===== config.mk =====
export PLATFORM = asap7
export DESIGN_NAME = mem_wb_skid_latch
export DESIGN_NICKNAME = d
export VERILOG_FILES = /design/src/rtl/mem_wb_skid_latch.sv
export SDC_FILE = /design/constraint.sdc
export NUM_CORES = 1
export LEC_CHECK = 0
export BUFFER_PORTS_ARGS = -buffer_cell BUFx2_ASAP7_75t_R
export CORE_UTILIZATION = 60
export CORNER = BC
export DETAILED_ROUTE_END_ITERATION = 7
export HOLD_SLACK_MARGIN = 15.0
export PLACE_DENSITY = 0.87
export SLEW_MARGIN = 10
export SYNTH_ARGS = -nofsm -noshare
export SYNTH_HDL_FRONTEND = slang
export SYNTH_SLANG_ARGS = --single-unit

===== constraint.sdc =====
# times in ps, capacitances in fF
create_clock -name clk -period 420 [get_ports clk]
set_input_delay 63 -clock clk [delete_from_list [all_inputs] [get_ports clk]]
set_output_delay 63 -clock clk [all_outputs]
set_load 10 [all_outputs]

===== src/rtl/mem_wb_skid_latch.sv =====
// MEM/WB pipeline register with a 2-entry skid buffer (head H + skid S).
// Handshake: a transfer happens on a rising edge where valid and ready are
// both high; valid never depends on ready, and in_ready depends only on the
// registered skid-valid bit, so there is no combinational out_ready->in_ready path.
// Destination register 0 never carries RegWrite (bit 1 of the WB control bundle).
// The head register also feeds the final write-back data mux.
module mem_wb_skid_latch #(
  parameter int DATA_W = 32,
  parameter int REG_W  = 5,
  parameter int WBC_W  = 2
) (
  input  logic              clk,
  input  logic              rst_n,
  input  logic              flush,
  input  logic              in_valid,
  output logic              in_ready,
  input  logic [DATA_W-1:0] ALUResult_in,
  input  logic [DATA_W-1:0] ReadData_in,
  input  logic [REG_W-1:0]  WriteReg_in,
  input  logic [WBC_W-1:0]  WBControl_in,
  output logic              out_valid,
  input  logic              out_ready,
  output logic [DATA_W-1:0] ALUResult_out,
  output logic [DATA_W-1:0] ReadData_out,
  output logic [REG_W-1:0]  WriteReg_out,
  output logic [WBC_W-1:0]  WBControl_out,
  output logic [DATA_W-1:0] WriteData_out,
  output logic              RegWrite_out,
  output logic [1:0]        occupancy
);

  // EMPTY: hv=0 sv=0, ONE: hv=1 sv=0, FULL: hv=1 sv=1
  typedef enum logic [1:0] {
    ST_EMPTY = 2'd0,
    ST_ONE   = 2'd1,
    ST_FULL  = 2'd2
  } state_t;

  state_t state_q, state_d;

  logic [DATA_W-1:0] h_alu_q, h_alu_d, s_alu_q, s_alu_d;
  logic [DATA_W-1:0] h_rd_q,  h_rd_d,  s_rd_q,  s_rd_d;
  logic [REG_W-1:0]  h_wr_q,  h_wr_d,  s_wr_q,  s_wr_d;
  logic [WBC_W-1:0]  h_wbc_q, h_wbc_d, s_wbc_q, s_wbc_d;

  logic             hv, sv, acc, deq;
  logic [WBC_W-1:0] wbc_cap;

  assign hv  = (state_q != ST_EMPTY);
  assign sv  = (state_q == ST_FULL);
  assign acc = in_valid & in_ready;
  assign deq = hv & out_ready;

  // Incoming control with RegWrite cleared for destination register 0
  always_comb begin
    wbc_cap = WBControl_in;
    if (WriteReg_in == '0) wbc_cap[1] = 1'b0;
  end

  // Next-state and next-data: flush dominates, otherwise move entries head-first
  always_comb begin
    state_d = state_q;
    h_alu_d = h_alu_q;
    h_rd_d  = h_rd_q;
    h_wr_d  = h_wr_q;
    h_wbc_d = h_wbc_q;
    s_alu_d = s_alu_q;
    s_rd_d  = s_rd_q;
    s_wr_d  = s_wr_q;
    s_wbc_d = s_wbc_q;
    if (flush) begin
      state_d = ST_EMPTY;
    end else begin
      case (state_q)
        ST_EMPTY: begin
          if (acc) begin
            h_alu_d = ALUResult_in;
            h_rd_d  = ReadData_in;
            h_wr_d  = WriteReg_in;
            h_wbc_d = wbc_cap;
            state_d = ST_ONE;
          end
        end
        ST_ONE: begin
          if (acc && deq) begin
            h_alu_d = ALUResult_in;
            h_rd_d  = ReadData_in;
            h_wr_d  = WriteReg_in;
            h_wbc_d = wbc_cap;
          end else if (acc) begin
            s_alu_d = ALUResult_in;
            s_rd_d  = ReadData_in;
            s_wr_d  = WriteReg_in;
            s_wbc_d = wbc_cap;
            state_d = ST_FULL;
          end else if (deq) begin
            state_d = ST_EMPTY;
          end
        end
        ST_FULL: begin
          // in_ready is low here, so only the skid-to-head move can happen
          if (deq) begin
            h_alu_d = s_alu_q;
            h_rd_d  = s_rd_q;
            h_wr_d  = s_wr_q;
            h_wbc_d = s_wbc_q;
            state_d = ST_ONE;
          end
        end
        default: state_d = ST_EMPTY;
      endcase
    end
  end

  // State and data registers, cleared asynchronously
  always_ff @(posedge clk or negedge rst_n) begin
    if (!rst_n) begin
      state_q <= ST_EMPTY;
      h_alu_q <= '0;
      h_rd_q  <= '0;
      h_wr_q  <= '0;
      h_wbc_q <= '0;
      s_alu_q <= '0;
      s_rd_q  <= '0;
      s_wr_q  <= '0;
      s_wbc_q <= '0;
    end else begin
      state_q <= state_d;
      h_alu_q <= h_alu_d;
      h_rd_q  <= h_rd_d;
      h_wr_q  <= h_wr_d;
      h_wbc_q <= h_wbc_d;
      s_alu_q <= s_alu_d;
      s_rd_q  <= s_rd_d;
      s_wr_q  <= s_wr_d;
      s_wbc_q <= s_wbc_d;
    end
  end

  assign in_ready      = ~sv;
  assign out_valid     = hv;
  assign ALUResult_out = h_alu_q;
  assign ReadData_out  = h_rd_q;
  assign WriteReg_out  = h_wr_q;
  assign WBControl_out = h_wbc_q;
  assign WriteData_out = h_wbc_q[0] ? h_rd_q : h_alu_q;
  assign RegWrite_out  = h_wbc_q[1] & hv;
  assign occupancy     = {sv, hv & ~sv};

endmodule

==> summary.txt <==
Global routing
  – Pin count of the biggest net entering global routing: 75
  – GRT Total Usage: approximately an eighth
  – Global-route wire length before repair: 4130 um
  – Vias in the first global route: roughly 8400
  – Grt total ovfl: 0

STA
  – Fin worst setup slack: between 100 and 150 ps
  – Fin crit share: between 70% and 80%
  – Worst slew pin tran: approximately 220 ps
  – Fin. max-slew vios: 0
  – Final setup skew: approximately 4.1 ps
  – Final setup viols: 0
  – Setup TNS: 0 ps
  – Final min period: 308 ps
  – Max frequency: between 3000 and 4000 MHz
  – Max-slew headroom: between 30% and 40%
  – Unrepaired setup endpoints after global routing: false
  – Final Hold Vio Count: 0

Placed design
  – Estimated wirelength of the detail-placed design: 1810 um
  – Port Buffers: approximately 180
  – Area after DPL: about 130 sq um
  – Pre-CTS setup slack: roughly 120 ps
  – GP Congestion: about 0.57

Critical path
  – Crit path required time: 357 ps
  – Largest stage delay on the critical path: between 40 and 50 ps
  – Slowest CP cell: NAND2x2
  – Worst path cell trace: BUFx3, NAND2x2, INVx1, BUFx2
  – Setup crit end kind: output pin
  – Crit Path Max Fanout: 24
  – Crit path DAT: 245 ps
  – Crit Path Class: register to output pin
  – WP buf/inv: 3
  – Startpoint types: register
  – Cell family with most CP delay: buffers and inverters

Synthesis
  – Synth cell types: 24
  – Yosys reg bits: approximately 140
  – Mapped cell area: roughly 120 sq um
  – Post-synthesis simple-gate area fraction: between 10% and 20%
  – Syn Area/Cell: between 0.1 and 0.15 sq um
  – Sequential area share after synthesis: ~47%
  – Compound-Gate Fraction of Synth Area: 27.5%
  – Adder-cell share of the synthesized area: 0%
  – Synthesized-area fraction occupied by xor and xnor cells: 0%
  – Synth Instances: ~870
  – Synth warnings: 1
  – Largest family of logic cells by synthesized area: compound AO/OA/AOI/OAI gates

Clock network
  – Num Clock Sinks: about 140
  – Worst skew pair latency: roughly 63 ps
  – CTS tree: done
  – Clk buf depth: 2
  – CTS buffer count: 17
  – Clock transition at path regs: 11 ps
  – Root buffer cell: BUFx4
  – H-tree Lvls: 4
  – Hold_buf cts: 36
  – Post-CTS setup buffer count: 0
  – Post-CTS Resized: 0

Power
  – Peak VDD IR: 0.00538 V
  – P_leak: around 69 nW
  – Cell Pwr Density: 14500 mW/mm^2
  – Total power: between 0.002 and 0.0025 W

Die
  – Die height: ~16 um
  – Core area: 191 sq um
  – FP Rows: approximately 50
  – Starting Density: 60.9%
  – Die area: between 200 and 300 sq um
  – Ports: 184
  – Die Span X: between 15 and 20 um

Detailed routing
  – Via count: between 9000 and 10000
  – Drt drc: 0
  – 1st-iter DRT viols: between 300 and 400
  – First-pass detailed-route iteration total: 4
  – Final antenna-violating net count: 0
  – Average wire per standard cell: around 2.0 um
  – Total Wirelength: 2670 um
  – DR vias/cell: ~6.8

Final layout
  – Ratio of cells with drive above 1 in the final layout: between 30% and 40%
  – Layout area overhead: 23.5%
  – Total Nets Final: ~1300
  – Design area: 144 sq um
  – # diodes: 0
  – Final Core Density: between 70% and 80%

Flow run
  – Maxcap violations: 0

Hold path
  – Hold WC Path Type: primary input to asynchronous set/reset pin

Run status
  – Outcome: complete, no violations
==> area by class of cell <==
class                           count  area, sq um
Inverter                          147         6.44
Timing Repair Buffer              262         19.6
Multi-Input combinational cell    509         48.6
Tap cell                          102         2.97
Tie cell                          144         6.30
Clock buffer                       25         4.62
Sequential cell                   144         54.6
Fill cell                         958         47.4
Clock inverter                      7        0.583
==> placed cells by master, fill, tap and decap left out, drive strengths merged <==
master	instances
AOI21	71
NAND2	39
DFFASRHQN	144
OA211	1
AND2	1
OA21	106
OAI21	1
AND4	1
NOR2	74
INV	154
AND3	70
OR4	1
OR3	1
OA22	1
AO21	141
TIEHI	144
AOI211	1
BUF	287
==> per-stage QoR <==
stage	hold slack [ps]	instances
finish	14.9	1340
global route	15.2	1340
detailed placement	38.1	1244
global placement	37.9	1244
CTS	15.0	1312
floorplan	36.9	1015
==> Yosys cell counts <==
master       number  share of area [%]
INVx1           146                5.5
AOI211x1          1               0.15
AND2x2            1              0.075
NOR2x1           73                5.5
OR3x1             1              0.075
NAND2x2           1               0.13
AOI21x1          71                7.1
NAND2x1          38                2.9
BUFx3             2               0.15
OAI21x1           1               0.10
BUFx2            59                3.7
OA21x2          106                9.3
BUFx12f           7                1.6
NOR2x2            1               0.13
OA22x2            1               0.13
TIEHIx1           1              0.038
BUFx6f            3               0.38
AND4x1            1              0.088
AND3x1           70                5.3
INVx2             1              0.050
OA211x2           1               0.10
DFFASRHQNx1     144                 47
OR4x1             1              0.088
AO21x1          141                 11
==> worst paths after layout <==
path | to | from | slack (ps) | depth (start not counted)
hold / removal | s_alu_q[20]$_DFFE_PN0P_ | rst_n | 15 | 1
setup / recovery | occupancy[1] | state_q[0]$_DFFE_PN0P_ | 112 | 4
min in group clk | s_alu_q[6]$_DFFE_PN0P_ | ALUResult_in[6] | 17 | 2
max in group asynchronous | ALUResult_out[9]$_DFFE_PN0P_ | rst_n | 285 | 2
setup reg to reg | s_rd_q[27]$_DFFE_PN0P_ | state_q[0]$_DFFE_PN0P_ | 148 | 6
hold reg to reg | s_wbc_q[1]$_DFFE_PN0P_ | s_wbc_q[1]$_DFFE_PN0P_ | 38 | 1
==> power by group <==
group	internal, W	leakage (nW)	switching, W
clock network	0.000309	4.71	0.000209
registers	0.000641	17.3	0.000101
logic	0.000300	47.4	0.000519
==> cell families after synthesis <==
kind of cell	count (synthesis)
AOI/OAI and AO/OA	322
buffers and inverters	218
DFF	144
other	1
and+or+nand+nor	187
==> registers in the layout, indices dropped and copies added (netlist names) <==
| name | cells |
|---|---|
| ALUResult_out | 32 |
| s_wr_q | 5 |
| s_wbc_q | 2 |
| state_q | 2 |
| WriteReg_out | 5 |
| s_alu_q | 32 |
| WBControl_out | 2 |
| s_rd_q | 32 |
| ReadData_out | 32 |
==> layer usage <==
layer | vias to the layer above | global-route usage, % | wire [um]
M1 | 3370 | - | -
M2 | 4902 | 29.0 | 858
M3 | 783 | 26.1 | 1330
M4 | 87 | 4.32 | 393
M5 | 0 | 3.41 | 92
M6 | 0 | 0 | 0
M7 | - | 0 | 0
(Power assumes the default switching activity.)
